<file path="config.mk">
export PLATFORM = asap7
export DESIGN_NAME = pong_game_ctrl
export DESIGN_NICKNAME = d
export VERILOG_FILES = /design/src/rtl/pong_pkg.sv /design/src/rtl/pong_game_ctrl_move_tick_gen.sv /design/src/rtl/pong_game_ctrl.sv
export SDC_FILE = /design/constraint.sdc
export NUM_CORES = 1
export LEC_CHECK = 0
export BUFFER_PORTS_ARGS = -buffer_cell BUFx3_ASAP7_75t_R
export CORE_MARGIN = 3
export CORE_UTILIZATION = 60
export CORNER = WC
export DETAILED_ROUTE_END_ITERATION = 8
export PLACE_DENSITY = 0.8
export SLEW_MARGIN = 40
export SYNTH_ARGS = -nofsm -noshare
export SYNTH_HDL_FRONTEND = slang
export SYNTH_SLANG_ARGS = --single-unit
export TNS_END_PERCENT = 10
</file>
<file path="constraint.sdc">
# times in ps, capacitances in fF
create_clock -name clk -period 760 [get_ports clk]
set_clock_uncertainty 10 [all_clocks]
set_input_delay 76 -clock clk [delete_from_list [all_inputs] [get_ports clk]]
set_output_delay 76 -clock clk [all_outputs]
set_load 2 [all_outputs]
</file>
<file path="src/rtl/pong_pkg.sv">
// Shared types, defaults and helpers for the Pong match controller.
package pong_pkg;

  typedef enum logic [2:0] {
    IDLE,
    SERVE,
    RALLY,
    POINT,
    OVER
  } game_state_t;

  localparam int ACTIVE_COLS_DEF = 640;
  localparam int SIDE_LEN_DEF    = 16;

  // Bits needed to hold a score from 0 up to and including the winning score.
  function automatic int score_width(input int win_score);
    return $clog2(win_score + 1);
  endfunction

endpackage

</file>
<file path="src/rtl/pong_game_ctrl_move_tick_gen.sv">
// Programmable-period strobe generator that paces the ball's one-pixel steps.
module move_tick_gen
  import pong_pkg::*;
#(
  parameter int PERIOD_W = 23
) (
  input  logic                clk,
  input  logic                rst,
  input  logic                enable,
  input  logic                clear,
  input  logic [PERIOD_W-1:0] period,
  output logic                tick
);

  logic [PERIOD_W-1:0] count;

  // The >= compare lets a period that shrinks mid-count fire on the next edge
  // instead of wrapping the counter and missing the new, shorter deadline.
  always_ff @(posedge clk or posedge rst) begin
    if (rst) begin
      count <= '0;
      tick  <= 1'b0;
    end else if (clear) begin
      count <= '0;
      tick  <= 1'b0;
    end else if (enable) begin
      if (count >= period - 1'b1) begin
        count <= '0;
        tick  <= 1'b1;
      end else begin
        count <= count + 1'b1;
        tick  <= 1'b0;
      end
    end else begin
      tick <= 1'b0;
    end
  end

endmodule

</file>
<file path="src/rtl/pong_game_ctrl.sv">
// Match controller: serve/rally/point/game-over sequencing, scoring and ball speed-up.
module pong_game_ctrl
  import pong_pkg::*;
#(
  parameter int ACTIVE_COLS        = ACTIVE_COLS_DEF,
  parameter int SIDE_LEN           = SIDE_LEN_DEF,
  parameter int CLKS_PER_MOVE_INIT = 5_000_000,
  parameter int CLKS_PER_MOVE_MIN  = 1_000_000,
  parameter int SPEEDUP_STEP       = 500_000,
  parameter int HITS_PER_SPEEDUP   = 4,
  parameter int SERVE_DELAY        = 50_000_000,
  parameter int WIN_SCORE          = 7
) (
  input  logic                              clk,
  input  logic                              rst,
  input  logic                              start,
  input  logic [$clog2(ACTIVE_COLS)-1:0]    ball_x,
  input  logic                              paddle_hit,
  output logic                              move_tick,
  output logic                              ball_recenter,
  output logic                              serve_left,
  output logic [score_width(WIN_SCORE)-1:0] score1,
  output logic [score_width(WIN_SCORE)-1:0] score2,
  output logic                              game_over,
  output logic                              winner
);

  localparam int X_W        = $clog2(ACTIVE_COLS);
  localparam int SCORE_W    = score_width(WIN_SCORE);
  localparam int PERIOD_MAX = (CLKS_PER_MOVE_INIT > CLKS_PER_MOVE_MIN + SPEEDUP_STEP) ?
                              CLKS_PER_MOVE_INIT : CLKS_PER_MOVE_MIN + SPEEDUP_STEP;
  localparam int PERIOD_W   = $clog2(PERIOD_MAX + 1);
  localparam int HIT_W      = $clog2(HITS_PER_SPEEDUP + 1);
  localparam int SERVE_W    = $clog2(SERVE_DELAY + 1);

  localparam logic [X_W-1:0]      RIGHT_EDGE    = X_W'(ACTIVE_COLS - SIDE_LEN);
  localparam logic [SCORE_W-1:0]  WIN_V         = SCORE_W'(WIN_SCORE);
  localparam logic [PERIOD_W-1:0] PERIOD_INIT   = PERIOD_W'(CLKS_PER_MOVE_INIT);
  localparam logic [PERIOD_W-1:0] PERIOD_MIN    = PERIOD_W'(CLKS_PER_MOVE_MIN);
  localparam logic [PERIOD_W-1:0] PERIOD_STEP   = PERIOD_W'(SPEEDUP_STEP);
  localparam logic [PERIOD_W-1:0] SPEEDUP_LIMIT = PERIOD_W'(CLKS_PER_MOVE_MIN + SPEEDUP_STEP);
  localparam logic [HIT_W-1:0]    HIT_LAST      = HIT_W'(HITS_PER_SPEEDUP - 1);
  localparam logic [SERVE_W-1:0]  SERVE_LAST    = SERVE_W'(SERVE_DELAY - 1);

  game_state_t         state;
  logic [PERIOD_W-1:0] move_period;
  logic [HIT_W-1:0]    hit_count;
  logic [SERVE_W-1:0]  serve_cnt;

  logic miss_left, miss_right, point_won, serve_entry, tick_enable;

  assign miss_left   = (state == RALLY) && (ball_x == '0);
  assign miss_right  = (state == RALLY) && (ball_x >= RIGHT_EDGE);
  // serve_left doubles as "player 2 took the last point" while in POINT
  assign point_won   = serve_left ? (score2 == WIN_V) : (score1 == WIN_V);
  assign serve_entry = (((state == IDLE) || (state == OVER)) && start) ||
                       ((state == POINT) && !point_won);
  assign tick_enable = (state == RALLY) && !(miss_left || miss_right);

  move_tick_gen #(
    .PERIOD_W(PERIOD_W)
  ) u_move_tick_gen (
    .clk   (clk),
    .rst   (rst),
    .enable(tick_enable),
    .clear (serve_entry),
    .period(move_period),
    .tick  (move_tick)
  );

  always_ff @(posedge clk or posedge rst) begin
    if (rst) begin
      state         <= IDLE;
      ball_recenter <= 1'b1;
      serve_left    <= 1'b0;
      score1        <= '0;
      score2        <= '0;
      game_over     <= 1'b0;
      winner        <= 1'b0;
      move_period   <= PERIOD_INIT;
      hit_count     <= '0;
      serve_cnt     <= '0;
    end else begin
      if (serve_entry) begin
        state         <= SERVE;
        serve_cnt     <= '0;
        move_period   <= PERIOD_INIT;
        hit_count     <= '0;
        ball_recenter <= 1'b1;
        game_over     <= 1'b0;
      end
      case (state)
        IDLE: begin
          score1     <= '0;
          score2     <= '0;
          serve_left <= 1'b0;
        end
        SERVE: begin
          if (serve_cnt == SERVE_LAST) begin
            state         <= RALLY;
            ball_recenter <= 1'b0;
          end else begin
            serve_cnt <= serve_cnt + 1'b1;
          end
        end
        RALLY: begin
          if (miss_left) begin
            score2        <= score2 + 1'b1;
            serve_left    <= 1'b1;
            state         <= POINT;
            ball_recenter <= 1'b1;
          end else if (miss_right) begin
            score1        <= score1 + 1'b1;
            serve_left    <= 1'b0;
            state         <= POINT;
            ball_recenter <= 1'b1;
          end else if (paddle_hit) begin
            if (hit_count == HIT_LAST) begin
              hit_count   <= '0;
              move_period <= (move_period >= SPEEDUP_LIMIT) ? move_period - PERIOD_STEP
                                                            : PERIOD_MIN;
            end else begin
              hit_count <= hit_count + 1'b1;
            end
          end
        end
        POINT: begin
          if (point_won) begin
            state     <= OVER;
            game_over <= 1'b1;
            winner    <= serve_left;
          end
        end
        OVER: begin
          if (start) begin
            score1     <= '0;
            score2     <= '0;
            serve_left <= 1'b0;
          end
        end
        default: begin
          state         <= IDLE;
          ball_recenter <= 1'b1;
        end
      endcase
    end
  end

endmodule

</file>
==> impl_results.md, run 1 <==
* Status: finished clean
* Clk root buf: BUFx4
* Routability cong. at 0.5418
* RSZ-0062 raised after global routing: false
* Cell Chain, Critical Path: AND5x2 > AND5x2 > AND2x2 > XNOR2x1 > XNOR2x2 > OR4x1 > OA211x2 > OA211x2 > AO21x2
* Yosys warns at 1
* DR WL M3 at 915 µm
* Fin. Hold Viols at 0
* Top_reg_cell synth: DFFASRHQNx1
* Die area at 337.0 µm²
* Static Leak at 1183 nW
* Synth Cell Area at 91.62 µm²
* CP top delay family: simple AND/OR/NAND/NOR gates
* Seq/Total Area, Yosys at 0.3682
* Mapped Cells at 691
* FILL cells at 757
* Worst Tran Pin Value at 156.8 ps
* Fin util at 0.6915
* Routed WL at 1.713 mm
* Via density at 7.432
* Antenna cells at 0
* Detailed Place HPWL at 1.302 mm
* Largest net degree at the start of global routing at 64
* H-tree depth at 3
* First-pass GRT wire length at 2.843 mm
* MaxCap Viol Count at 0
* Final setup viols at 0
* Post-Place Setup Slack at 48.65 ps
* Fin worst setup slack at 42.63 ps
* Top sig layer: M5
* Placeable Area at 146.3 µm²
* Post-cts resize count at 0
* Slowest cell on the critical path: DFFASRHQNx1
* IO Pins at 25
* Crit-path max FO at 19
* Worst-skew pair later-pin latency at 97 ps
* Post-route minimum period at 717.4 ps
* Die height at 18.36 µm
* Relative slew slack at 0.5099
* # Post-CTS Setup Buffers at 0
* WL M4 at 141 µm
* Post-synth cell types at 46
* Drt wl/cell at 1.912 µm
* Power per cell area at 1555 nW/µm²
* Crit path DAT at 799 ps
* Row cnt at 44
* Drc violations at 0
* Drt pass-1 iters at 3
* Layout area overhead at 10.39%
* Share of synthesized flip-flops with an asynchronous set or reset at 1.000
* Worst-case clock buffer depth at 2
* Clock slew at reported path FFs at 39 ps
* Routed length on M2 at 608 µm
* Final Total Pwr at 0.1573 mW
* Starting Density at 0.6264
* VDD IR-drop max at 0.0005974 V
* Num Clock Sinks at 89
* Die Span X at 18.36 µm
* Critical Path RT at 842 ps
* Avg Inst Size Synth at 0.1326 µm²
* Maximum clock rate at 1.394 GHz
* TritonCTS clock tree: done
* Vias at 6659
* Worst setup SP type: register
* Slew Limit Fails at 0
* Yosys reg bits at 89
* Remaining antenna violation count at 0
* Final Cycle Share at 0.9439
* Layout cell share with drive strength beyond 1 at 0.3032
* Final Net Count at 818
* Worst Setup End Kind: register
* HP Class: primary input to async pin
* Total CTS buffers at 9
* Total global-route track usage at 0.06117
* Crit path kind: register to register
* Setup TNS at 0 ps
* Overflow after GRT at 0
* Initial DRC count at 215
* Number of global-route vias before repair at 6046
* CP bufs+invs at 0
* Slowest stage delay, CP at 97 ps
* Buffers added on ports at 24
==> Yosys cell counts, drive strengths merged (11+ instances only) <==
| master | count | area (µm²) |
|---|---|---|
| INV | 84 | 3.674 |
| AO32 | 11 | 1.283 |
| AO21 | 58 | 5.190 |
| AND2 | 35 | 3.062 |
| NAND2 | 23 | 2.012 |
| NOR2 | 47 | 4.170 |
| XNOR2 | 27 | 4.374 |
| AND4 | 15 | 1.560 |
| BUF | 38 | 3.178 |
| DFFASRHQN | 89 | 33.74 |
| OR2 | 20 | 1.779 |
| OR4 | 21 | 2.202 |
| AOI21 | 14 | 1.633 |
| OR3 | 32 | 2.814 |
| OA211 | 32 | 3.732 |
| OA21 | 30 | 3.062 |
| AND3 | 41 | 3.703 |
| OAI21 | 22 | 2.566 |
==> per-layer routing <==
layer,track usage,vias to the layer above
M6,0,0
M3,0.1303,356
M2,0.1287,3698
M7,0,-
M4,0.01743,44
M1,-,2561
M5,0.01868,0
==> final timing paths <==
kind | startpoint | end | slack [ps] | cells after the start
worst max-delay path | move_period[2]$_DFFE_PP0P_ | u_move_tick_gen.count[5]$_DFFE_PP0P_ | 43 | 9
worst min-delay path | rst | move_period[3]$_DFFE_PP0P_ | 29 | 4
worst max register to register | move_period[2]$_DFFE_PP0P_ | u_move_tick_gen.count[5]$_DFFE_PP0P_ | 43 | 9
worst min register to register | hit_count[2]$_DFF_PP0_ | hit_count[2]$_DFF_PP0_ | 81 | 1
max in group asynchronous | rst | move_period[22]$_DFF_PP1_ | 572 | 6
min in group clk | start | state[2]$_DFF_PP0_ | 29 | 4
==> logic make-up after synthesis <==
kind of cell	after synthesis	synth area share
adders and majority gates	2	0.002864
buffers and inverters	122	0.07479
and+or+nand+nor	251	0.2608
other	1	0.0004774
xor gates and xnor gates	31	0.05474
AOI/OAI and AO/OA	195	0.2381
DFF	89	0.3682
==> tightest hold or removal path: stages <==
cell and delay, ps:
BUFx2 23, BUFx3 24, BUFx2 31, INVx5 25
==> where the power goes <==
part | switching, mW | total [mW] | internal (mW)
Combinational | 0.0117 | 0.0218 | 0.00905
Sequential | 0.00182 | 0.0719 | 0.0699
Clock | 0.0372 | 0.0636 | 0.0264
==> sequential cells by signal, summed over array words and instances (netlist names) <==
name,count
ball_recenter,1
game_over,1
hit_count,3
move_period,23
score1,3
score2,3
serve_cnt,26
serve_left,1
state,3
u_move_tick_gen.count,23
u_move_tick_gen.tick,1
winner,1
==> repair_timing <==
item / 4_1_cts / 5_1_grt
hold buffers: 0 / 3
setup endpoints to repair: 0 / 0
hold endpoints to repair: 0 / 15
==> final cells by class <==
class,instances,area (µm²),share of cell area
Multi-Input combinational cell,479,50.99,0.5041
Inverter,84,3.732,0.03690
Sequential cell,89,33.74,0.3336
Clock buffer,11,1.298,0.01283
Tie cell,89,3.893,0.03849
Clock inverter,4,0.3208,0.003171
Timing Repair Buffer,52,4.607,0.04555
Tap cell,88,2.566,0.02537
==> cells in the final DEF, fill, tap and decap left out, types with 22 or more instances in the layout <==
master	netlist	routed
AND2x2	35	35
AND3x1	40	40
AO21x1	50	50
BUFx2	30	24
BUFx3	3	26
DFFASRHQNx1	89	89
INVx1	84	83
NAND2x1	23	23
NOR2x1	46	46
OA211x2	32	32
OA21x2	30	30
OAI21x1	22	22
OR3x1	31	31
TIEHIx1	1	89
XNOR2x2	24	24
==> metrics by stage <==
step / std cells / hold WS (ps) / cell area, µm²
after detailed placement: 876 / 80.85 / 98.71
after global placement: 876 / 77.86 / 98.69
after floorplan: 779 / 73.62 / 95.47
final: 896 / 28.80 / 101.1
after CTS: 891 / 1.510 / 100.3
after global routing: 896 / 19.78 / 101.1
No activity file was read; power rests on OpenSTA's default activity.
==> run 2, diff against run 1 <==
--- a/config.mk
+++ b/config.mk
@@ -9,6 +9,7 @@
 export CORE_MARGIN = 3
 export CORE_UTILIZATION = 60
 export CORNER = WC
+export CTS_BUF_LIST = BUFx16f_ASAP7_75t_R
 export DETAILED_ROUTE_END_ITERATION = 8
 export PLACE_DENSITY = 0.8
 export SLEW_MARGIN = 40
==> impl_results.md, run 2 (same netlist as run 1, synthesis figures left out) <==
* Status: finished clean (unchanged)
* Antenna cells at 0 (unchanged)
* Cell Area, Placed at 98.71 µm² (unchanged)
* Area of the multi-input gates at 50.99 µm² (unchanged)
* Row cnt at 44 (unchanged)
* Worst setup SP type: register (unchanged)
* Via density at 7.445 (was 7.432)
* Worst-case clock buffer depth at 2 (unchanged)
* TritonCTS clock tree: done (unchanged)
* Fin util at 0.7017 (was 0.6915)
* Critical Path RT at 806 ps (was 842 ps)
* Die height at 18.36 µm (unchanged)
* RR Startpoint: move_period[2]$_DFFE_PP0P_ (unchanged)
* Register area at 33.74 µm² (unchanged)
* Biggest regs: serve_cnt (26), move_period (23), u_move_tick_gen.count (23) (unchanged)
* Starting Density at 0.6264 (unchanged)
* FF-to-FF End: u_move_tick_gen.count[5]$_DFFE_PP0P_ (unchanged)
* Final Total Pwr at 0.2044 mW (was 0.1573 mW)
* Final setup viols at 0 (unchanged)
* Num Clock Sinks at 89 (unchanged)
* Setup TNS at 0 ps (unchanged)
* Routed WL at 1.715 mm (was 1.713 mm)
* Total CTS buffers at 9 (unchanged)
* Hold Buf Count CTS at 0 (unchanged)
* Power per cell area at 1992 nW/µm² (was 1555 nW/µm²)
* Final Cycle Share at 0.9460 (was 0.9439)
* RSZ-0062 raised after global routing: false (unchanged)
* Vias at 6648 (was 6659)
* R2R depth at 9 (unchanged)
* Crit-path max FO at 19 (unchanged)
* Final Net Count at 815 (was 818)
* Initial DRC count at 217 (was 215)
* Post-cts resize count at 0 (unchanged)
* Most frequent cells in the layout: DFFASRHQNx1 (89), TIEHIx1 (89), INVx1 (83), AO21x1 (50), NOR2x1 (46) (unchanged)
* Static Leak at 1223 nW (was 1183 nW)
* Number of global-route vias before repair at 6032 (was 6046)
* Biggest register: serve_cnt (unchanged)
* # Post-CTS Setup Buffers at 0 (unchanged)
* Overflow after GRT at 0 (unchanged)
* Buffers added on ports at 24 (unchanged)
* Routability cong. at 0.5418 (unchanged)
* FILL cells at 751 (was 757)
* Largest register FFs at 26 (unchanged)
* Drt pass-1 iters at 4 (was 3)
* Total global-route track usage at 0.06129 (was 0.06117)
* R2R Setup Slk at 41 ps (was 43 ps)
* MaxCap Viol Count at 0 (unchanged)
* Worst Tran Pin Value at 154.8 ps (was 156.8 ps)
* Clock slew at reported path FFs at 17 ps (was 39 ps)
* Placeable Area at 146.3 µm² (unchanged)
* First-pass GRT wire length at 2.847 mm (was 2.843 mm)
* Detailed Place HPWL at 1.302 mm (unchanged)
* Crit path kind: register to register (unchanged)
* Fin. Hold Viols at 0 (unchanged)
* Relative slew slack at 0.5161 (was 0.5099)
* H-tree depth at 3 (unchanged)
* Fin worst setup slack at 41.06 ps (was 42.63 ps)
* Post-Place Setup Slack at 48.65 ps (unchanged)
* Worst Setup End Kind: register (unchanged)
* Slew Limit Fails at 0 (unchanged)
* Remaining antenna violation count at 0 (unchanged)
* Final instance area at 102.6 µm² (was 101.1 µm²)
* IO Pins at 25 (unchanged)
* Finished Layout Cells at 893 (was 896)
* HP Class: primary input to async pin (unchanged)
* Inst Count DP at 876 (unchanged)
* VDD IR-drop max at 0.001599 V (was 0.0005974 V)
* Largest net degree at the start of global routing at 64 (unchanged)
* Clk root buf: BUFx16f (was BUFx4)
* Die Span X at 18.36 µm (unchanged)
* Maximum clock rate at 1.391 GHz (was 1.394 GHz)
* Hold WS at 10.17 ps (was 28.80 ps)
* Layout area overhead at 12.01% (was 10.39%)
* Die area at 337.0 µm² (unchanged)
* Crit path DAT at 765 ps (was 799 ps)
* Drt wl/cell at 1.920 µm (was 1.912 µm)
* Drc violations at 0 (unchanged)
* Layout cell share with drive strength beyond 1 at 0.3006 (was 0.3032)
* Post-route minimum period at 718.9 ps (was 717.4 ps)
* Worst-skew pair later-pin latency at 68 ps (was 97 ps)
## run 2: cell count changes in the layout (fill, tap and decap cells not counted), sizes merged
cell / before / now
BUF: 63 / 58
INV: 88 / 90
## run 2: worst max path at each step
stage | start | end | slack, ps | cells after the start
after floorplan | move_period[2]$_DFFE_PP0P_ | u_move_tick_gen.count[6]$_DFFE_PP0P_ | 59 | 11
after global placement | move_period[2]$_DFFE_PP0P_ | u_move_tick_gen.count[5]$_DFFE_PP0P_ | 61 | 9
after detailed placement | move_period[2]$_DFFE_PP0P_ | u_move_tick_gen.count[5]$_DFFE_PP0P_ | 49 | 9
after CTS | move_period[2]$_DFFE_PP0P_ | u_move_tick_gen.count[5]$_DFFE_PP0P_ | 43 | 9
after global routing | move_period[2]$_DFFE_PP0P_ | u_move_tick_gen.count[5]$_DFFE_PP0P_ | 28 | 9
final | move_period[2]$_DFFE_PP0P_ | u_move_tick_gen.count[5]$_DFFE_PP0P_ | 41 | 9
## run 2: layer usage
metal / share of wire / routed length [µm] / up-vias / global-route usage
M6: 0 / 0 / 0 / 0
M7: 0 / 0 / - / 0
M2: 0.35 / 606 / 3735 / 0.1284
M1: - / - / 2554 / -
M3: 0.53 / 915 / 324 / 0.1311
M5: 0.027 / 46 / 0 / 0.01656
M4: 0.086 / 147 / 35 / 0.01949
## run 2: area by class of cell
| class | count | share of cell area |
|---|---|---|
| multi-input cells | 479 | 0.4968 |
| flip-flops and latches | 89 | 0.3287 |
| repair buffers | 49 | 0.04276 |
| tie cells | 89 | 0.03793 |
| inverters | 84 | 0.03637 |
| clock buffers | 9 | 0.02813 |
| well taps | 88 | 0.02500 |
| clock inverters | 6 | 0.004262 |
## run 2: power by group
part / switching, mW / internal, mW / total, mW
Sequential: 0.00182 / 0.0709 / 0.0729
Combinational: 0.0117 / 0.00891 / 0.0216
Clock: 0.0441 / 0.0658 / 0.110
## run 2: critical path, cell delays in order (launching register included)
cell and delay [ps]:
DFFASRHQNx1 89, AND5x2 97, AND5x2 93, AND2x2 43, XNOR2x1 36, XNOR2x2 60, OR4x1 69, OA211x2 85
OA211x2 78, AO21x2 39
==> run 3, diff against run 2 <==
--- a/config.mk
+++ b/config.mk
@@ -12,6 +12,7 @@
 export CTS_BUF_LIST = BUFx16f_ASAP7_75t_R
 export DETAILED_ROUTE_END_ITERATION = 8
 export PLACE_DENSITY = 0.8
+export RECOVER_POWER = 25
 export SLEW_MARGIN = 40
 export SYNTH_ARGS = -nofsm -noshare
 export SYNTH_HDL_FRONTEND = slang
==> impl_results.md, run 3 (same netlist as run 1, synthesis figures left out) <==
* Slowest stage delay, CP at 97 ps (about the same)
* Number of global-route vias before repair at 6032 (unchanged)
* Largest net degree at the start of global routing at 64 (unchanged)
* P_int at 0.1453 mW (was 0.1456 mW)
* Crit path DAT at 765 ps (about the same)
* Placeable Area at 146.3 µm² (unchanged)
* Critical Path RT at 806 ps (about the same)
* Initial DRC count at 217 (unchanged)
* DR WL M3 at 915 µm (unchanged)
* Sequential Power Share at 0.357 (about the same)
* Drc violations at 0 (unchanged)
* Num Clock Sinks at 89 (unchanged)
* Overflow after GRT at 0 (unchanged)
* Drt wl/cell at 1.920 µm (unchanged)
* Row cnt at 44 (unchanged)
* Worst-case clock buffer depth at 2 (unchanged)
* Clk root buf: BUFx16f (unchanged)
* MaxCap Viol Count at 0 (unchanged)
* Routed WL at 1.715 mm (unchanged)
* Most frequent cells in the layout: DFFASRHQNx1 (89), TIEHIx1 (89), INVx1 (84), AO21x1 (50), NOR2x1 (46) (was DFFASRHQNx1 (89), TIEHIx1 (89), INVx1 (83), AO21x1 (50), NOR2x1 (46))
* Vias at 6648 (unchanged)
* Biggest regs: serve_cnt (26), move_period (23), u_move_tick_gen.count (23) (unchanged)
* Detailed Place HPWL at 1.302 mm (unchanged)
* VDD IR-drop max at 0.001599 V (unchanged)
* Post-route minimum period at 719.0 ps (was 718.9 ps)
* Hold Buf Count CTS at 0 (unchanged)
* Largest register FFs at 26 (unchanged)
* Starting Density at 0.6264 (unchanged)
* Remaining antenna violation count at 0 (unchanged)
* Final instance area at 102.4 µm² (was 102.6 µm²)
* Cell Chain, Critical Path: AND5x2 > AND5x2 > AND2x2 > XNOR2x1 > XNOR2x2 > OR4x1 > OA211x2 > OA211x2 > AO21x2 (unchanged)
* Net Sw Power at 0.05748 mW (was 0.05758 mW)
* Drt pass-1 iters at 4 (unchanged)
* RSZ-0062 raised after global routing: false (unchanged)
* HP Class: primary input to register (was primary input to async pin)
* Worst Setup End Kind: register (unchanged)
* Die area at 337.0 µm² (unchanged)
* TritonCTS clock tree: done (unchanged)
* WL M4 at 147 µm (unchanged)
* Status: finished clean (unchanged)
* Crit-path max FO at 19 (unchanged)
* Total CTS buffers at 9 (unchanged)
* Worst Tran Pin Value at 204.9 ps (was 154.8 ps)
* Via density at 7.445 (unchanged)
* Worst setup SP type: register (unchanged)
* Total global-route track usage at 0.06129 (unchanged)
* Crit path kind: register to register (unchanged)
* Post-Place Setup Slack at 48.65 ps (unchanged)
* Slowest cell on the critical path: AND5x2 (unchanged)
* Fin. Hold Viols at 0 (unchanged)
* Biggest register: serve_cnt (unchanged)
* # Post-CTS Setup Buffers at 0 (unchanged)
* Clock share of power at 0.539 (was 0.538)
* Fin worst setup slack at 41.05 ps (was 41.06 ps)
* Setup TNS at 0 ps (unchanged)
* Clock slew at reported path FFs at 17 ps (about the same)
* Routability cong. at 0.5418 (unchanged)
* Maximum clock rate at 1.391 GHz (about the same)
* Layout cell share with drive strength beyond 1 at 0.2994 (was 0.3006)
* Final Net Count at 815 (unchanged)
* Relative slew slack at 0.3597 (was 0.5161)
* Fin util at 0.6998 (was 0.7017)
* Layout area overhead at 11.71% (was 12.01%)
* Routed length on M2 at 606 µm (unchanged)
* Slew Limit Fails at 0 (unchanged)
* Die height at 18.36 µm (unchanged)
* Die Span X at 18.36 µm (unchanged)
* IO Pins at 25 (unchanged)
* Final setup viols at 0 (unchanged)
* First-pass GRT wire length at 2.847 mm (unchanged)
* Cell Area, Placed at 98.71 µm² (unchanged)
* Static Leak at 1216 nW (was 1223 nW)
* H-tree depth at 3 (unchanged)
* Combinational power share at 0.104 (was 0.106)
* Power per cell area at 1993 nW/µm² (was 1992 nW/µm²)
* Finished Layout Cells at 893 (unchanged)
* Post-cts resize count at 0 (unchanged)
* Final Cycle Share at 0.9460 (about the same)
* FILL cells at 751 (unchanged)
* Antenna cells at 0 (unchanged)
* Hold WS at 41.68 ps (was 10.17 ps)
* Worst-skew pair later-pin latency at 68 ps (about the same)
* Buffers added on ports at 24 (unchanged)
* Switching share of power at 0.2817 (about the same)
* Final Total Pwr at 0.2040 mW (was 0.2044 mW)
* Inst Count DP at 876 (unchanged)
-- run 3: final timing paths --
kind	from	to	slack, ps	cells past startpoint
max	move_period[2]$_DFFE_PP0P_	u_move_tick_gen.count[5]$_DFFE_PP0P_	41	9
min	start	state[2]$_DFF_PP0_	42	3
max reg2reg	move_period[2]$_DFFE_PP0P_	u_move_tick_gen.count[5]$_DFFE_PP0P_	41	9
min reg2reg	hit_count[2]$_DFF_PP0_	hit_count[2]$_DFF_PP0_	82	1
max in group asynchronous	rst	move_period[22]$_DFF_PP1_	414	4
min in group asynchronous	rst	move_period[4]$_DFFE_PP0P_	53	2
-- run 3: power groups by stage --
stage / logic [mW] / registers (mW) / clock network, mW
detailed placement: 0.0205 / 0.0742 / 0
floorplan: 0.0179 / 0.0740 / 0
global route: 0.0224 / 0.0730 / 0.115
CTS: 0.0206 / 0.0729 / 0.111
finish: 0.0212 / 0.0729 / 0.110
global placement: 0.0202 / 0.0741 / 0
-- run 3: layout make-up --
class                           count  area, µm²  area share
Clock buffer                        9      2.887     0.02821
Tap cell                           88      2.566     0.02507
Clock inverter                      6     0.4374    0.004273
Inverter                           84      3.674     0.03590
Sequential cell                    89      33.74      0.3296
Multi-Input combinational cell    479      50.99      0.4981
Timing Repair Buffer               49      4.170     0.04074
Tie cell                           89      3.893     0.03803
-- run 3: critical path, delay by kind of cell (launching register included) --
kind                      cells  cell delay, ps
and+or+nand+nor               4             303
AOI/OAI and AO/OA             3             202
DFF                           1              89
xor gates and xnor gates      2              96
-- run 3: routing by layer --
metal  global-route usage  part of all wire  vias to the layer above
M1                      -                 -                     2554
M5                0.01656             0.027                        0
M3                 0.1311              0.53                      324
M2                 0.1284              0.35                     3735
M7                      0                 0                        -
M4                0.01949             0.086                       35
M6                      0                 0                        0
